### src/rtl/viterbi_pkg.sv
// Shared constants and FSM encoding for the 4-state Viterbi decoder blocks.
package viterbi_pkg;

    localparam int NUM_STATES   = 4;
    localparam int PM_WIDTH_DEF = 8;

    localparam logic [1:0] S0 = 2'd0;
    localparam logic [1:0] S1 = 2'd1;
    localparam logic [1:0] S2 = 2'd2;
    localparam logic [1:0] S3 = 2'd3;

    typedef enum logic [1:0] {
        IDLE  = 2'd0,
        RUN   = 2'd1,
        DRAIN = 2'd2,
        DONE  = 2'd3
    } pmu_state_t;

endpackage

### src/rtl/pm_min4.sv
// Four-input unsigned minimum with 2-bit argmin; ties go to the lower index.
module pm_min4
    import viterbi_pkg::*;
#(
    parameter int PM_WIDTH = PM_WIDTH_DEF
) (
    input  logic [PM_WIDTH-1:0] a0,
    input  logic [PM_WIDTH-1:0] a1,
    input  logic [PM_WIDTH-1:0] a2,
    input  logic [PM_WIDTH-1:0] a3,
    output logic [PM_WIDTH-1:0] min_val,
    output logic [1:0]          min_idx
);

    logic [PM_WIDTH-1:0] lo_val, hi_val;
    logic [1:0]          lo_idx, hi_idx;

    // Strict less-than at every stage keeps the lower index on ties.
    always_comb begin
        lo_val = a0;
        lo_idx = S0;
        if (a1 < a0) begin
            lo_val = a1;
            lo_idx = S1;
        end
        hi_val = a2;
        hi_idx = S2;
        if (a3 < a2) begin
            hi_val = a3;
            hi_idx = S3;
        end
        min_val = lo_val;
        min_idx = lo_idx;
        if (hi_val < lo_val) begin
            min_val = hi_val;
            min_idx = hi_idx;
        end
    end

endmodule

### src/rtl/viterbi_pmu_ctrl.sv
// Path-metric registers, metric normalization, decision-word streaming and
// frame sequencing for the 4-state Viterbi decoder.
module viterbi_pmu_ctrl
    import viterbi_pkg::*;
#(
    parameter int PM_WIDTH    = PM_WIDTH_DEF,
    parameter int FRAME_LEN   = 64,
    parameter int CNT_WIDTH   = 8,
    parameter int INIT_PM     = 64,
    parameter int NORM_THRESH = 128
) (
    input  logic                 clk_i,
    input  logic                 rst_ni,
    input  logic                 start_i,
    input  logic                 sym_valid_i,
    output logic                 sym_ready_o,
    input  logic [PM_WIDTH-1:0]  acs_pm_s0_i,
    input  logic [PM_WIDTH-1:0]  acs_pm_s1_i,
    input  logic [PM_WIDTH-1:0]  acs_pm_s2_i,
    input  logic [PM_WIDTH-1:0]  acs_pm_s3_i,
    input  logic [3:0]           acs_dec_i,
    output logic [PM_WIDTH-1:0]  pm_s0_o,
    output logic [PM_WIDTH-1:0]  pm_s1_o,
    output logic [PM_WIDTH-1:0]  pm_s2_o,
    output logic [PM_WIDTH-1:0]  pm_s3_o,
    output logic                 dec_valid_o,
    input  logic                 dec_ready_i,
    output logic [3:0]           dec_bits_o,
    output logic [CNT_WIDTH-1:0] dec_addr_o,
    output logic                 frame_done_o,
    output logic [1:0]           best_state_o,
    output logic                 busy_o
);

    localparam logic [CNT_WIDTH-1:0] LAST_SYM = CNT_WIDTH'(FRAME_LEN - 1);
    localparam logic [PM_WIDTH-1:0]  PM_INIT  = PM_WIDTH'(INIT_PM);
    localparam logic [PM_WIDTH-1:0]  PM_NORM  = PM_WIDTH'(NORM_THRESH);

    pmu_state_t           state;
    logic [CNT_WIDTH-1:0] cnt;

    logic [PM_WIDTH-1:0]  acs_min;
    logic [1:0]           norm_idx_unused;
    logic [PM_WIDTH-1:0]  best_min_unused;
    logic [1:0]           best_idx;
    logic [PM_WIDTH-1:0]  norm_sub;
    logic [PM_WIDTH-1:0]  npm_s0, npm_s1, npm_s2, npm_s3;
    logic                 accept;
    logic                 out_fire;

    pm_min4 #(.PM_WIDTH(PM_WIDTH)) u_norm_min (
        .a0      (acs_pm_s0_i),
        .a1      (acs_pm_s1_i),
        .a2      (acs_pm_s2_i),
        .a3      (acs_pm_s3_i),
        .min_val (acs_min),
        .min_idx (norm_idx_unused)
    );

    pm_min4 #(.PM_WIDTH(PM_WIDTH)) u_best_min (
        .a0      (pm_s0_o),
        .a1      (pm_s1_o),
        .a2      (pm_s2_o),
        .a3      (pm_s3_o),
        .min_val (best_min_unused),
        .min_idx (best_idx)
    );

    // Subtracting the minimum itself can never underflow any operand.
    assign norm_sub = (acs_min >= PM_NORM) ? acs_min : '0;
    assign npm_s0   = acs_pm_s0_i - norm_sub;
    assign npm_s1   = acs_pm_s1_i - norm_sub;
    assign npm_s2   = acs_pm_s2_i - norm_sub;
    assign npm_s3   = acs_pm_s3_i - norm_sub;

    // One-entry output slot: may refill on the same edge it drains.
    assign sym_ready_o = (state == RUN) && (!dec_valid_o || dec_ready_i);
    assign accept      = sym_valid_i && sym_ready_o;
    assign out_fire    = dec_valid_o && dec_ready_i;
    assign busy_o      = (state != IDLE);

    always_ff @(posedge clk_i) begin
        if (!rst_ni) begin
            state        <= IDLE;
            cnt          <= '0;
            pm_s0_o      <= '0;
            pm_s1_o      <= '0;
            pm_s2_o      <= '0;
            pm_s3_o      <= '0;
            dec_valid_o  <= 1'b0;
            dec_bits_o   <= '0;
            dec_addr_o   <= '0;
            frame_done_o <= 1'b0;
            best_state_o <= '0;
        end else begin
            case (state)
                IDLE: begin
                    if (start_i) begin
                        pm_s0_o <= '0;
                        pm_s1_o <= PM_INIT;
                        pm_s2_o <= PM_INIT;
                        pm_s3_o <= PM_INIT;
                        cnt     <= '0;
                        state   <= RUN;
                    end
                end
                RUN: begin
                    if (accept) begin
                        pm_s0_o     <= npm_s0;
                        pm_s1_o     <= npm_s1;
                        pm_s2_o     <= npm_s2;
                        pm_s3_o     <= npm_s3;
                        dec_bits_o  <= acs_dec_i;
                        dec_addr_o  <= cnt;
                        dec_valid_o <= 1'b1;
                        cnt         <= cnt + 1'b1;
                        if (cnt == LAST_SYM)
                            state <= DRAIN;
                    end else if (out_fire) begin
                        dec_valid_o <= 1'b0;
                    end
                end
                DRAIN: begin
                    best_state_o <= best_idx;
                    if (out_fire)
                        dec_valid_o <= 1'b0;
                    if (!dec_valid_o || dec_ready_i) begin
                        frame_done_o <= 1'b1;
                        state        <= DONE;
                    end
                end
                DONE: begin
                    frame_done_o <= 1'b0;
                    state        <= IDLE;
                end
                default: state <= IDLE;
            endcase
        end
    end

endmodule

### config.mk
export PLATFORM = ihp-sg13g2
export DESIGN_NAME = viterbi_pmu_ctrl
export DESIGN_NICKNAME = d
export VERILOG_FILES = /design/src/rtl/viterbi_pkg.sv /design/src/rtl/pm_min4.sv /design/src/rtl/viterbi_pmu_ctrl.sv
export SDC_FILE = /design/constraint.sdc
export NUM_CORES = 1
export LEC_CHECK = 0
export ABC_AREA = 1
export BUFFER_PORTS_ARGS = -buffer_cell sg13g2_buf_2
export CORE_MARGIN = 17
export CORE_UTILIZATION = 45
export CTS_CLUSTER_DIAMETER = 30
export DETAILED_ROUTE_END_ITERATION = 7
export PLACE_DENSITY = 0.73
export SKIP_CTS_REPAIR_TIMING = 1
export SYNTH_ARGS = -nofsm -noshare
export SYNTH_HDL_FRONTEND = slang
export SYNTH_SLANG_ARGS = --single-unit
### constraint.sdc
create_clock -name clk_i -period 2.9 [get_ports clk_i]
set_input_delay 0.145 -clock clk_i [delete_from_list [all_inputs] [get_ports clk_i]]
set_output_delay 0.145 -clock clk_i [all_outputs]
set_load 0.01 [all_outputs]
After elaboration in Yosys (flattened, before gate mapping)
Cells that the tools add are included.

Logic and storage cells: 76. Flip-flop bits (word level): 58. Input port bits: 41.

Mux-type cells: 31. Equal/unequal tests: 8. $lt $le $gt $ge: 7. Add/subtract/negate cells: 5. Reduce and logical (&&, ||, !) cells: 14.

Operator list (number): 8-bit 2-to-1 mux (13); 8-bit case mux with 2 select lines (5); 8-bit < comparator (6); 8-bit subtractor (4); 2-bit 2-to-1 mux (5); 8-bit by 1-bit adder with 8-bit output (second input constant) (1); 8-bit by 6-bit equality test with 1-bit output (second input constant) (1); 8-bit greater-or-equal comparator (second input constant) (1); 2-bit case mux with 4 select lines (1); 2-bit nonzero test (4); 2-bit != test (second input constant) (3); 1-bit 2-to-1 mux (5); 2-bit equality test (second input constant) (2); 1-bit case mux with 2 select lines (2); 2-bit AND reduction (2); 4-bit AND reduction (1); 1-bit logical AND (3); 3-bit AND reduction (1); 2-bit by 1-bit equality test with 1-bit output (second input constant) (1); 2-bit zero test (1); 2-bit by 1-bit != test with 1-bit output (second input constant) (1); 1-bit zero test (1); 1-bit logical OR (1).

Logic depth before layout (Yosys ltp)
Gate-level depths: netlist of run 1.

Depth after elaboration: 9. Mapped depth: 38. Gate-level depth less buffers: 36.

Cells and area by module
A second synthesis of run 1 with hierarchy kept.

Cell total of the unflattened synthesis: 782. Area, all modules: 9105.8 um^2.

Modules (own cells, without submodules): viterbi_pmu_ctrl (instances 1, cells an instance 442, area an instance 6286.9 um^2); pm_min4 (instances 2, cells an instance 170, area an instance 1409.4 um^2).

Worst setup path before layout of run 1
OpenSTA, ideal clock, no wires.

Path type: input to register. From: input acs_pm_s3_i[1]. To: register pm_s2_o[6]. Path buffers: 1. Library setup time: 0.125 ns. Arrival: 2.179 ns. Data required time: 2.775 ns. Path slack: 0.597 ns. Stages on the path: 32. Cell sequence: inv_4 > o21ai_1 > nand2_1 > nand2_2 > nand2_2 > nand2_2 > nand2_2 > nand2_2 > nand2_2 > buf_8 > o21ai_1 > nor2_1 > nor2_2 > nand2_2 > nand2_2 > nand2_2 > nand2_2 > nand2_2 > nand2_2 > nand2_2 > a21oi_1 > nand2_2 > xnor2_1 > o21ai_1 > nand2_2 > nand2_2 > nand2_2 > nand2_2 > nand2_2 > nand2_2 > nand2_2 > a21oi_2.

Longest elaborated chain between the ends: 9.

Ends and longest elaborated chain: start, declared (line viterbi_pmu_ctrl.sv:20) `input logic [PM_WIDTH-1:0] acs_pm_s3_i,`; 8-bit < comparator (line pm_min4.sv:28) `if (a3 < a2) begin`; 8-bit 2-to-1 mux * (line pm_min4.sv:28); 8-bit < comparator (line pm_min4.sv:34) `if (hi_val < lo_val) begin`; 8-bit 2-to-1 mux * (line pm_min4.sv:34); 8-bit greater-or-equal comparator (line viterbi_pmu_ctrl.sv:70) `assign norm_sub = (acs_min >= PM_NORM) ? acs_min : '0;`; 8-bit 2-to-1 mux * (line viterbi_pmu_ctrl.sv:70); 8-bit subtractor * (line viterbi_pmu_ctrl.sv:73) `assign npm_s2 = acs_pm_s2_i - norm_sub;`; 8-bit 2-to-1 mux * (line viterbi_pmu_ctrl.sv:108) `if (accept) begin`; 8-bit case mux with 2 select lines * (line viterbi_pmu_ctrl.sv:96) `case (state)`; end signal, assigned (line viterbi_pmu_ctrl.sv:111) `pm_s2_o <= npm_s2;`; end, declared (line viterbi_pmu_ctrl.sv:24) `output logic [PM_WIDTH-1:0] pm_s2_o,`.

Mark *: on every way between the ends. The rest lies on a longest branch, timed or not. The select of a mux whose other input is x is not followed. A chain may end at the register's enable or synchronous reset.

Worst setup path after layout of run 1
From: input acs_pm_s0_i[2]. To: register pm_s1_o[5].

Longest elaborated chain between the ends: 9.

Ends and longest elaborated chain: start, declared (line viterbi_pmu_ctrl.sv:17) `input logic [PM_WIDTH-1:0] acs_pm_s0_i,`; 8-bit < comparator (line pm_min4.sv:22) `if (a1 < a0) begin`; 8-bit 2-to-1 mux * (line pm_min4.sv:22); 8-bit < comparator (line pm_min4.sv:34); 8-bit 2-to-1 mux * (line pm_min4.sv:34); 8-bit greater-or-equal comparator (line viterbi_pmu_ctrl.sv:70); 8-bit 2-to-1 mux * (line viterbi_pmu_ctrl.sv:70); 8-bit subtractor * (line viterbi_pmu_ctrl.sv:72) `assign npm_s1 = acs_pm_s1_i - norm_sub;`; 8-bit 2-to-1 mux * (line viterbi_pmu_ctrl.sv:108); 8-bit case mux with 2 select lines * (line viterbi_pmu_ctrl.sv:96); end signal, assigned (line viterbi_pmu_ctrl.sv:110) `pm_s1_o <= npm_s1;`; end, declared (line viterbi_pmu_ctrl.sv:23) `output logic [PM_WIDTH-1:0] pm_s1_o,`.

Marks and branches as above.

==> results of run 1 <==
==> per-layer routing <==
layer,up-vias,routed length [um],global-route usage (%)
Metal3,125,8080,13.9
Metal2,2043,9420,22.1
Metal1,2467,-,-
Metal5,-,20,0
Metal4,3,655,0.113
==> layout by cell type, fill, tap and decap left out, types with 4 or more instances in the layout <==
cell type  instances
a21oi_1           74
tiehi             58
nand2_1          108
nand2_2           51
nor2b_1            7
o21ai_1           74
inv_2              4
a21o_1             7
nand3_1           29
nor2_2             4
buf_8             16
a22oi_1           28
xnor2_1           15
buf_2             90
nor3_1            11
nand2b_1           7
nand3b_1           4
inv_1             91
buf_1             28
dfrbpq_1          58
inv_4              4
a21oi_2            9
nor2_1            45
==> state kept, by name, summed over array words and instances (netlist names) <==
name,cells
frame_done_o,1
dec_addr_o,8
dec_valid_o,1
dec_bits_o,4
best_state_o,2
pm_s0_o,8
pm_s2_o,8
state,2
cnt,8
pm_s1_o,8
pm_s3_o,8
==> final cells by class <==
| cell class | count | area share, % |
|---|---|---|
| tie cells | 58 | 4.37 |
| clock buffers | 17 | 4.07 |
| clock inverters | 6 | 0.339 |
| inverters | 93 | 5.56 |
| flip-flops and latches | 58 | 29.5 |
| multi-input cells | 476 | 45.4 |
| repair buffers | 119 | 10.7 |
==> critical path: cells and delay by family <==
kind	cells	cell delay, ns
buffers and inverters	6	0.58
and+or+nand+nor	27	1.65
xor gates and xnor gates	1	0.15
AOI/OAI and AO/OA	3	0.32
==> worst max path at each step <==
stage,from,to,slack (ns),cells past startpoint
after floorplan,acs_pm_s3_i[1],pm_s2_o[6],0.60,32
after global placement,acs_pm_s0_i[0],pm_s0_o[6],0.11,38
after detailed placement,acs_pm_s0_i[0],pm_s0_o[6],-0.05,38
after CTS,acs_pm_s0_i[0],pm_s0_o[6],0.28,38
after global routing,acs_pm_s0_i[0],pm_s0_o[6],0.03,38
final,acs_pm_s0_i[2],pm_s1_o[5],0.27,37
==> power by group <==
part	total, W	switching [W]	internal (W)
logic	0.000858	0.000543	0.000315
clock network	0.000657	0.000237	0.000420
registers	0.00131	0.0000670	0.00124
==> logic make-up (layout without fill, tap and decap cells) <==
logic type / Yosys count / in the layout / synth area share [%]
DFF: 58 / 58 / 35.5
and+or+nand+nor: 269 / 269 / 28.6
AOI/OAI and AO/OA: 192 / 192 / 23.3
other: 1 / 58 / 0.0908
buffers and inverters: 115 / 235 / 9.74
xor gates and xnor gates: 15 / 15 / 2.72
==> stage by stage <==
stage	utilization, %	total power (W)	instance area, um2	hold slack (ns)	std cells
final	56.3	0.00282	9630	0.0266	827
after global placement	53.7	0.00214	9170	0.275	801
after floorplan	-	0.00189	8410	0.276	707
after global routing	56.3	0.00299	9630	0.0119	827
after CTS	56.2	0.00284	9600	0.00895	824
after detailed placement	53.7	0.00217	9170	0.280	801
==> out/metrics.yaml, run 1 <==
outcome:
  status: "complete, but fails checks"
  violations: "max-fanout violations"
sta:
  final.period_utilization_pct: 90.8
  finalClockSkew_ns: 0.00605
  layout_min_cycle_time_ns: 2.63
  fanout_violations: 1
  timing.max_slew.rel_slack_pct: 79.5
  hold_violations: 0
  setup-violations-final: 0
  setup_total_negative_slack_ns: 0
  final_critical_path_setup_slack_ns: 0.265
  slew_violations: 0
  highest_clock_rate_mhz: 380
  rsz_0062_raised_after_global_routing: "false"
  worstMarginPinSlew_ns: 0.513
worst_setup_path:
  timing.setup.critical_path_class: "in -> reg"
  cpPeakStageDelay_ns: 0.20
  critPathRequiredTime_ns: 3.09
  timing.critical_path.to_type: "register"
  worst_r2r_path_depth: 23
  arrival_ns: 2.83
  crit_path_max_fanout: 8
  cpMaxStageDelayCell: "buf_4"
  worst_path_most_repeated_cell: "nand2_2"
  setup.worst_path.start_class: "input pin"
  crit-reg2reg-launch: "pm_s3_o[1]"
  timing.reg2reg.setup_slack_ns: 0.59
  timing.rr.end: "best_state_o[0]"
detailed_routing:
  drc: 0
  routed_via_density: 5.61
  total_vias_in_the_final_route: 4638
  dr.first_iter.drc_count: 286
  detail_route.first_pass.iterations: 4
  wl_per_cell_um: 22.0
  total_detailed_routing_wirelength_um: 18200
  drt.antenna.violating_nets: 0
synth:
  avgSynthCellArea_um2: 12.3
  yosys.cell_types.count: 26
  ys_seq_area_share_pct: 35.5
  yosysMostFrequentCell: "nand2_1"
  netlist.area_leader.share_pct: 35.5
  ys_top_cells_by_area: "dfrbpq_1 36%, nand2_1 9.8%, a21oi_1 8.4%, o21ai_1 8.4%, nand2_2 6.9%"
  syn_inst: 650
  synth.cells.most_frequent: "108 x nand2_1, 85 x inv_1, 74 x a21oi_1, 74 x o21ai_1, 58 x dfrbpq_1"
  netlist.top_cell.by_area: "dfrbpq_1"
  netlist_area_um2: 8000
  synth-main-ff-cell: "dfrbpq_1"
  synth-warning-count: 1
  synth-seq-cells: 58
floorplanning:
  initial_utilization_pct: 46.8
  total_die_area_um2: 28000
  die_y_um: 167
  ioPinCount: 91
  fp.dieW_um: 167
  num_rows: 34
  nWellTaps: 0
  fp.coreArea_um2: 17100
place:
  last_weighted_congestion_value_of_the_routability_driven_placer: 0.515
  preCtsSetupSlack_ns: -0.0456
  detailedPlacementHpwl_um: 15200
  numPortBuffers: 90
cells_and_area:
  area_occupied_by_multi_input_gates_um2: 4370
  drive_above_1_share_pct: 22.0
  syn_to_final_growth_pct: 20.4
  design.final.nets: 864
  layout.area.seq_um2: 2840
  filler_cell_count: 1016
  antenna_fix_cells: 0
grt:
  grt_overflow_total: 0
  grt_util_all_layers_pct: 8.78
  grt_first_pass_wirelength_um: 28800
  grt_pass1_vias: 4655
  maximum_number_of_pins_on_one_net_before_global_route_repair: 17
  initial_antenna_violation_count: 0
clock_tree:
  cts.root.buffer_cell: "buf_4"
  clkTransAtPathRegs_ns: 0.03
  clock_path_buffers: 2
  htreeDepth: 4
  clk_latency_ns: 0.32
  cts_tree: "built"
  clock_sink_count: 58
  cts_made_buffers: 17
hold_path:
  hold_path_startpoint: "rst_ni"
  worstHoldEndpoint: "dec_addr_o[3]"
  classification_of_the_worst_slack_hold_path: "in -> reg"
  number_of_cells_on_the_worst_hold_path: 3
power_and_ir_drop:
  power_density_nw_per_um2: 293
  ir_worst_vdd_v: 0.00840
  power.static_leakage_nw: 508
flow_run:
  maxCapViolCount: 0
(Power assumes the default switching activity.)
==> run 2, diff against run 1 <==
clock period = 3.3 ns   (was 2.9 ns; I/O delays follow)
==> run 2 against run 1 <==
The flow still finishes with violations (max-fanout violations). Count of clock-buffer cells in the layout unchanged. Combinational power fell by 11%. Clock skew is 0.0012 ns lower. Non-clock buffer count fell by 5. Utilization fell by 0.25 points. Power fell by 12%. Setup slack gained 0.29 ns. Sequential share of layout area up 0.13 points. Sequential power down 12%. Register-to-register slack better by 0.31 ns. Routed wire length up 1.6%.
==> out/metrics.yaml, run 2 (same netlist as run 1, synthesis figures left out) <==
grt:
  grt_metal3_usage_pct: 14.1  # was 13.9%
  maximum_number_of_pins_on_one_net_before_global_route_repair: 17  # unchanged
  grt_overflow_total: 0  # unchanged
  grt_most_used_layer: "Metal2"  # unchanged
  grt_pass1_vias: 4622  # was 4,655
  grt.metal4_usage_pct: 0.227  # was 0.113%
  initial_antenna_violation_count: 0  # unchanged
  grt_util_all_layers_pct: 9.06  # was 8.78%
  global_route.usage.metal2_pct: 23.0  # was 22.1%
  grt_first_pass_wirelength_um: 29500  # was 28,800 um
cells_and_area:
  design.final.nets: 859  # was 864
  antenna_fix_cells: 0  # unchanged
  syn_to_final_growth_pct: 19.8  # was 20.4%
  most-common-layout-cells: "108 x nand2_1, 91 x inv_1, 90 x buf_2"  # unchanged
  leading_cell_type_in_the_layout_fill_and_taps_excluded: "nand2_1"  # unchanged
  fin_cells: 822  # was 827
  drive_above_1_share_pct: 22.0  # about the same
detailed_routing:
  total_detailed_routing_wirelength_um: 18500  # was 18,200 um
  routed_via_density: 5.64  # was 5.61
  wl_per_cell_um: 22.5  # was 22.0 um
  drc: 0  # unchanged
  drt.antenna.violating_nets: 0  # unchanged
  detail_route.first_pass.iterations: 4  # unchanged
  total_vias_in_the_final_route: 4633  # was 4,638
  dr.first_iter.drc_count: 253  # was 286
clock_tree:
  clock_path_buffers: 2  # unchanged
  cts.root.buffer_cell: "buf_4"  # unchanged
  clock_sink_count: 58  # unchanged
  htreeDepth: 4  # unchanged
  clk_latency_ns: 0.33  # was 0.32 ns
  clkTransAtPathRegs_ns: 0.03  # about the same
  cts_made_buffers: 17  # unchanged
  cts_tree: "built"  # unchanged
hold_path:
  number_of_cells_on_the_worst_hold_path: 3  # unchanged
  hold_path_startpoint: "rst_ni"  # unchanged
  classification_of_the_worst_slack_hold_path: "in -> reg"  # unchanged
sta:
  fanout_violations: 1  # unchanged
  timing.max_slew.rel_slack_pct: 80.3  # was 79.5%
  worstMarginPinSlew_ns: 0.493  # was 0.513 ns
  setup-violations-final: 0  # unchanged
  hold_violations: 0  # unchanged
  rsz_0062_raised_after_global_routing: "false"  # unchanged
  highest_clock_rate_mhz: 364
  setup_total_negative_slack_ns: 0  # unchanged
  final.period_utilization_pct: 83.2
  slew_violations: 0  # unchanged
  layout_min_cycle_time_ns: 2.75
  finalClockSkew_ns: 0.00485  # was 0.00605 ns
worst_setup_path:
  cpMaxStageDelayCell: "o21ai_1"  # was buf_4
  timing.critical_path.to_type: "register"  # unchanged
  cpPeakStageDelay_ns: 0.24  # was 0.20 ns
  startpoint: "acs_pm_s0_i[0]"  # was acs_pm_s0_i[2]
  sum_of_buffers_and_inverters_on_the_critical_path: 5  # was 6
  critPathRequiredTime_ns: 3.49  # was 3.09 ns
  worst_r2r_path_depth: 23  # unchanged
  worst_path_most_repeated_cell: "nand2_2"  # unchanged
  cell_family_with_the_largest_share_of_critical_path_delay: "simple AND/OR/NAND/NOR gates"  # unchanged
  arrival_ns: 2.94  # was 2.83 ns
  setup.worst_path.start_class: "input pin"  # unchanged
  timing.critical_path.depth: 36  # was 37
  timing.setup.critical_path_class: "in -> reg"  # unchanged
  crit_path_max_fanout: 8  # unchanged
  crit-reg2reg-launch: "pm_s3_o[1]"  # unchanged
place:
  numPortBuffers: 90  # unchanged
  detailedPlacementHpwl_um: 15300  # was 15,200 um
  last_weighted_congestion_value_of_the_routability_driven_placer: 0.512  # was 0.515
  post-place-cells: 799  # was 801
floorplanning:
  fp.dieW_um: 167  # unchanged
  nWellTaps: 0  # unchanged
  die_y_um: 167  # unchanged
  fp.coreArea_um2: 17100  # unchanged
  ioPinCount: 91  # unchanged
  initial_utilization_pct: 46.8  # unchanged
  num_rows: 34  # unchanged
  total_die_area_um2: 28000  # unchanged
power_and_ir_drop:
  p_clk_share_pct: 23.2  # was 23.3%
  swShare_pct: 30.3  # was 30.0%
  share_seq_of_total_power_pct: 46.1  # was 46.3%
  ir_worst_vdd_v: 0.00691  # was 0.00840 V
  power.static_leakage_nw: 510  # was 508 nW
  power.net_switching_w: 0.000755  # was 0.000847 W
  cell_internal_pwr_w: 0.00174  # was 0.00198 W
  power_density_nw_per_um2: 260  # was 293 nW/um2
  power_frac_comb_pct: 30.6  # was 30.4%
  finalPower_w: 0.00249  # was 0.00282 W
outcome:
  violations: "max-fanout violations"  # unchanged
  status: "complete, but fails checks"  # unchanged
flow_run:
  maxCapViolCount: 0  # unchanged
run 2: changes by cell type in the layout (fill, tap and decap cells not counted), sizes merged:
| cell | previous run | this run |
|---|---|---|
| buf | 136 | 131 |
run 2: layout make-up:
| class | count | area [um2] |
|---|---|---|
| clock buffers | 17 | 392 |
| clock inverters | 6 | 32.7 |
| fillers | 1020 | 7510 |
| inverters | 93 | 535 |
| multi-input cells | 476 | 4370 |
| flip-flops and latches | 58 | 2840 |
| tie cells | 58 | 421 |
| repair buffers | 114 | 991 |
run 2: worst paths after layout:
| check | end | slack (ns) |
|---|---|---|
| worst max-delay path | pm_s0_o[5] | 0.55 |
| worst min-delay path | dec_addr_o[7] | 0.03 |
| worst max register to register | best_state_o[0] | 0.90 |
| worst min register to register | dec_addr_o[1] | 0.29 |
run 2: worst min-delay path: cells and delay by family:
family	cells	cell delay (ns)
AO/OA/AOI/OAI	2	0.07
buffers and inverters	1	0.09
run 2: power by group through the flow:
| stage | combinational (W) | sequential [W] | clock (W) |
|---|---|---|---|
| after floorplan | 0.000503 | 0.00116 | 0 |
| after global placement | 0.000727 | 0.00116 | 0 |
| after detailed placement | 0.000755 | 0.00116 | 0 |
| after CTS | 0.000760 | 0.00115 | 0.000585 |
| after global routing | 0.000861 | 0.00116 | 0.000615 |
| final | 0.000764 | 0.00115 | 0.000579 |
run 2: per-layer routing:
metal	part of all wire, %	routed length (um)
Metal4	3.7	677
Metal3	44	8090
Metal2	53	9700
Metal5	0	0
run 2: through the flow:
step	hold slack [ns]	util (%)	setup WS, ns	instance area [um2]
floorplan	0.276	-	0.977	8410
global placement	0.275	53.6	0.442	9160
detailed placement	0.280	53.6	0.290	9160
CTS	0.0153	56.1	0.600	9580
global route	0.0211	56.1	0.224	9580
finish	0.0270	56.1	0.553	9580
==> run 3, diff against run 2 <==
ABC_AREA = 0   (was 1)
PLACE_DENSITY = 0.72   (was 0.73)
clock period = 2.6 ns   (was 3.3 ns; I/O delays follow)
==> run 3 against run 2 <==
The flow finishes with violations (max-fanout violations, negative setup slack). Sequential share of layout area decreased by 6.3 points. Highest routed layer unchanged. Critical endpoint is now pm_s1_o[6]. Sequential power increased by 15%. Clock power rose by 120%. Utilization increased by 5.1 points. Worst hold slack worse by 0.0091 ns.
==> out/metrics.yaml, run 3 <==
clock_tree:
  clock_path_buffers: 2  # unchanged
  clock_sink_count: 58  # unchanged
  clk_latency_ns: 0.29  # was 0.33 ns
  htreeDepth: 4  # unchanged
  cts_tree: "built"  # unchanged
  cts_made_buffers: 17  # unchanged
  clkTransAtPathRegs_ns: 0.03  # about the same
  cts.root.buffer_cell: "buf_8"  # was buf_4
worst_setup_path:
  timing.critical_path.to_type: "register"  # unchanged
  critical_path.cell_chain: "buf_16 > nand2b_1 > a221oi_1 > a21oi_1 > a22oi_1 > buf_8 > buf_1 > mux2_2 > nor2b_1 > or4_1 > and4_2 > or4_1 > buf_2 > mux2_2 > nand2_2 > a221oi_1 > nor4_1 > or3_1 > a21oi_1 > o21ai_1"
  cell_family_with_the_largest_share_of_critical_path_delay: "simple AND/OR/NAND/NOR gates"  # unchanged
  crit-reg2reg-launch: "pm_s2_o[1]"  # was pm_s3_o[1]
  setup.worst_path.start_class: "input pin"  # unchanged
  worst_r2r_path_depth: 16  # was 23
  arrival_ns: 2.84  # was 2.94 ns
  timing.setup.critical_path_class: "in -> reg"  # unchanged
  cpPeakStageDelay_ns: 0.26  # was 0.24 ns
  critPathRequiredTime_ns: 2.77  # was 3.49 ns
  sum_of_buffers_and_inverters_on_the_critical_path: 4  # was 5
  timing.reg2reg.setup_slack_ns: 0.13  # was 0.90 ns
  crit_path_max_fanout: 8  # unchanged
  cpMaxStageDelayCell: "or4_1"  # was o21ai_1
  timing.rr.end: "best_state_o[0]"  # unchanged
floorplanning:
  die_y_um: 177  # was 167 um
  nWellTaps: 0  # unchanged
  initial_utilization_pct: 46.2  # was 46.8%
  fp.dieW_um: 177  # was 167 um
  ioPinCount: 91  # unchanged
  num_rows: 37  # was 34
  total_die_area_um2: 31300  # was 28,000 um2
  fp.coreArea_um2: 19900  # was 17,100 um2
synth:
  synth-compound-area-share_pct: 19.2  # was 23.3%
  synth.area.mux_share_pct: 4.90  # was 0%
  ys_seq_area_share_pct: 31.0  # was 35.5%
  yosys.area_share.simple_pct: 28.8  # was 28.6%
  avgSynthCellArea_um2: 13.2  # was 12.3 um2
  ys_top_cells_by_area: "dfrbpq_1 31%, nand2_1 7.1%, o21ai_1 6.8%, xnor2_1 6.2%, a21oi_1 5.8%"  # was dfrbpq_1 36%, nand2_1 9.8%, a21oi_1 8.4%, o21ai_1 8.4%, nand2_2 6.9%
  netlist_area_um2: 9180  # was 8000 um2
  netlist.top_cell.by_area: "dfrbpq_1"  # unchanged
  netlist.area_leader.share_pct: 31.0  # was 35.5%
  dominant_combinational_cell_family_by_area_after_synthesis: "simple AND/OR/NAND/NOR gates"  # unchanged
  synth-warning-count: 1  # unchanged
  syn_inst: 698  # was 650
  synthXorXnorAreaFrac_pct: 6.96  # was 2.72%
  yosysMostFrequentCell: "nand2_1"  # unchanged
  synth-seq-cells: 58  # unchanged
  synth-main-ff-cell: "dfrbpq_1"  # unchanged
  yosys.cell_types.count: 39  # was 26
  synth.cells.most_frequent: "90 x nand2_1, 69 x o21ai_1, 59 x a21oi_1"  # was 108 x nand2_1, 85 x inv_1, 74 x a21oi_1, 74 x o21ai_1, 58 x dfrbpq_1
grt:
  grt_overflow_total: 0  # unchanged
  initial_antenna_violation_count: 0  # unchanged
  grt_util_all_layers_pct: 9.57  # was 9.06%
  grt_pass1_vias: 5497  # was 4,622
  grt_first_pass_wirelength_um: 34700  # was 29,500 um
  maximum_number_of_pins_on_one_net_before_global_route_repair: 17  # unchanged
cells_and_area:
  leading_cell_type_in_the_layout_fill_and_taps_excluded: "buf_1"  # was nand2_1
  drive_above_1_share_pct: 15.7  # was 22.0%
  design.final.nets: 1037  # was 859
  final_util_pct: 61.2  # was 56.1%
  syn_to_final_growth_pct: 32.4  # was 19.8%
  fin_cells: 1000  # was 822
  layout.cell_area.non_filler_um2: 12200  # was 9580 um2
  filler_cell_count: 1125  # was 1,020
  antenna_fix_cells: 0  # unchanged
  most-common-layout-cells: "157 x buf_1, 99 x buf_2, 88 x nand2_1"  # was 108 x nand2_1, 91 x inv_1, 90 x buf_2
detailed_routing:
  dr.first_iter.drc_count: 354  # was 253
  wl_per_cell_um: 22.5  # about the same
  total_detailed_routing_wirelength_um: 22500  # was 18,500 um
  detail_route.first_pass.iterations: 5  # was 4
  routed_via_density: 5.67  # was 5.64
  drt.antenna.violating_nets: 0  # unchanged
  drc: 0  # unchanged
  total_vias_in_the_final_route: 5673  # was 4,633
place:
  post-place-cells: 964  # was 799
  preCtsSetupSlack_ns: -0.347  # was 0.290 ns
  last_weighted_congestion_value_of_the_routability_driven_placer: 0.528  # was 0.512
  detailedPlacementHpwl_um: 18000  # was 15,300 um
  numPortBuffers: 90  # unchanged
  post_dp_cell_area_um2: 11100  # was 9160 um2
hold_path:
  classification_of_the_worst_slack_hold_path: "in -> reg"  # unchanged
  number_of_cells_on_the_worst_hold_path: 3  # unchanged
  worstHoldEndpoint: "dec_bits_o[0]"  # was dec_addr_o[7]
  hold_path_startpoint: "acs_dec_i[0]"  # was rst_ni
sta:
  finalClockSkew_ns: 0.00734  # was 0.00485 ns
  highest_clock_rate_mhz: 375
  timing.max_slew.rel_slack_pct: 89.8  # was 80.3%
  final_critical_path_setup_slack_ns: -0.0699  # was 0.553 ns
  fanout_violations: 1  # unchanged
  worstMarginPinSlew_ns: 0.256  # was 0.493 ns
  hold_violations: 0  # unchanged
  layout_min_cycle_time_ns: 2.67
  rsz_0062_raised_after_global_routing: "true"  # was false
  final.period_utilization_pct: 103
  setup-violations-final: 7  # was 0
  slew_violations: 0  # unchanged
outcome:
  violations: "max-fanout violations, negative setup slack"  # was max-fanout violations
  status: "complete, but fails checks"  # unchanged
flow_run:
  maxCapViolCount: 0  # unchanged
power_and_ir_drop:
  ir_worst_vdd_v: 0.0146  # was 0.00691 V
  power_density_nw_per_um2: 279  # was 260 nW/um2
  finalPower_w: 0.00339  # was 0.00249 W
  power.static_leakage_nw: 547  # was 510 nW
## run 3: changes by cell type after synthesis, moves of 12 or more
| cell | previous run | this run |
|---|---|---|
| inv_1 | 85 | 46 |
| a21oi_1 | 74 | 59 |
| and2_1 | 1 | 20 |
| nand2_2 | 51 | 2 |
| xnor2_1 | 15 | 39 |
| nor2b_1 | 7 | 21 |
| nand2b_1 | 7 | 22 |
| mux2_1 | 0 | 16 |
| nand2_1 | 108 | 90 |
| a221oi_1 | 0 | 25 |
| nor2_1 | 45 | 57 |
| a22oi_1 | 28 | 14 |
## run 3: worst max path at each step
stage                    from          to  slack, ns  cells after the start
2_1_floorplan  acs_pm_s0_i[7]  pm_s1_o[5]      -0.07                     21
3_3_place_gp   acs_pm_s3_i[0]  pm_s3_o[5]      -0.30                     20
3_5_place_dp   acs_pm_s3_i[0]  pm_s3_o[5]      -0.35                     20
4_1_cts        acs_pm_s3_i[0]  pm_s3_o[5]      -0.04                     20
5_1_grt        acs_pm_s3_i[0]  pm_s1_o[6]      -0.20                     20
6_report       acs_pm_s3_i[0]  pm_s1_o[6]      -0.07                     20
## run 3: area by class of cell
class	count	area, um2	area share (%)
clock buffer	17	749	6.17
clock inverter	6	32.7	0.269
inverter	50	279	2.30
multi-input combinational	545	5550	45.7
sequential	58	2840	23.4
tie	58	421	3.46
timing repair buffer	266	2280	18.8
## run 3: worst register-to-register path, delay by kind of cell (launching register included)
| family | cells | stage delay (ns) |
|---|---|---|
| DFF | 1 | 0.24 |
| and+or+nand+nor | 5 | 0.65 |
| AOI/OAI and AO/OA | 9 | 1.09 |
| muxes | 2 | 0.37 |
## run 3: report_power, final
part	internal [W]	total, W	switching (W)
Sequential	0.00128	0.00132	0.0000386
Combinational	0.000367	0.000793	0.000426
Clock	0.000925	0.00128	0.000356
## run 3: cell families (layout without fill, tap and decap cells)
kind of cell,after synthesis,in the layout
xor gates and xnor gates,44,44
other,1,58
AOI/OAI and AO/OA,174,174
DFF,58,58
buffers and inverters,94,339
and+or+nand+nor,303,303
muxes,24,24
## run 3: stage by stage
step | hold WS, ns | setup TNS (ns)
2_1_floorplan | 0.236 | -0.0971
3_3_place_gp | 0.287 | -4.53
3_5_place_dp | 0.294 | -5.19
4_1_cts | 0.0105 | -0.0409
5_1_grt | 0.00958 | -2.35
6_report | 0.0179 | -0.206
## run 3: routing by layer
layer	routed length, um	vias up	share of wire [%]	GRT usage (%)
Metal5	0	-	0	0
Metal4	835	0	3.7	0.0289
Metal3	9960	158	44	15.7
Metal2	11700	2524	52	23.4
Metal1	-	2991	-	-
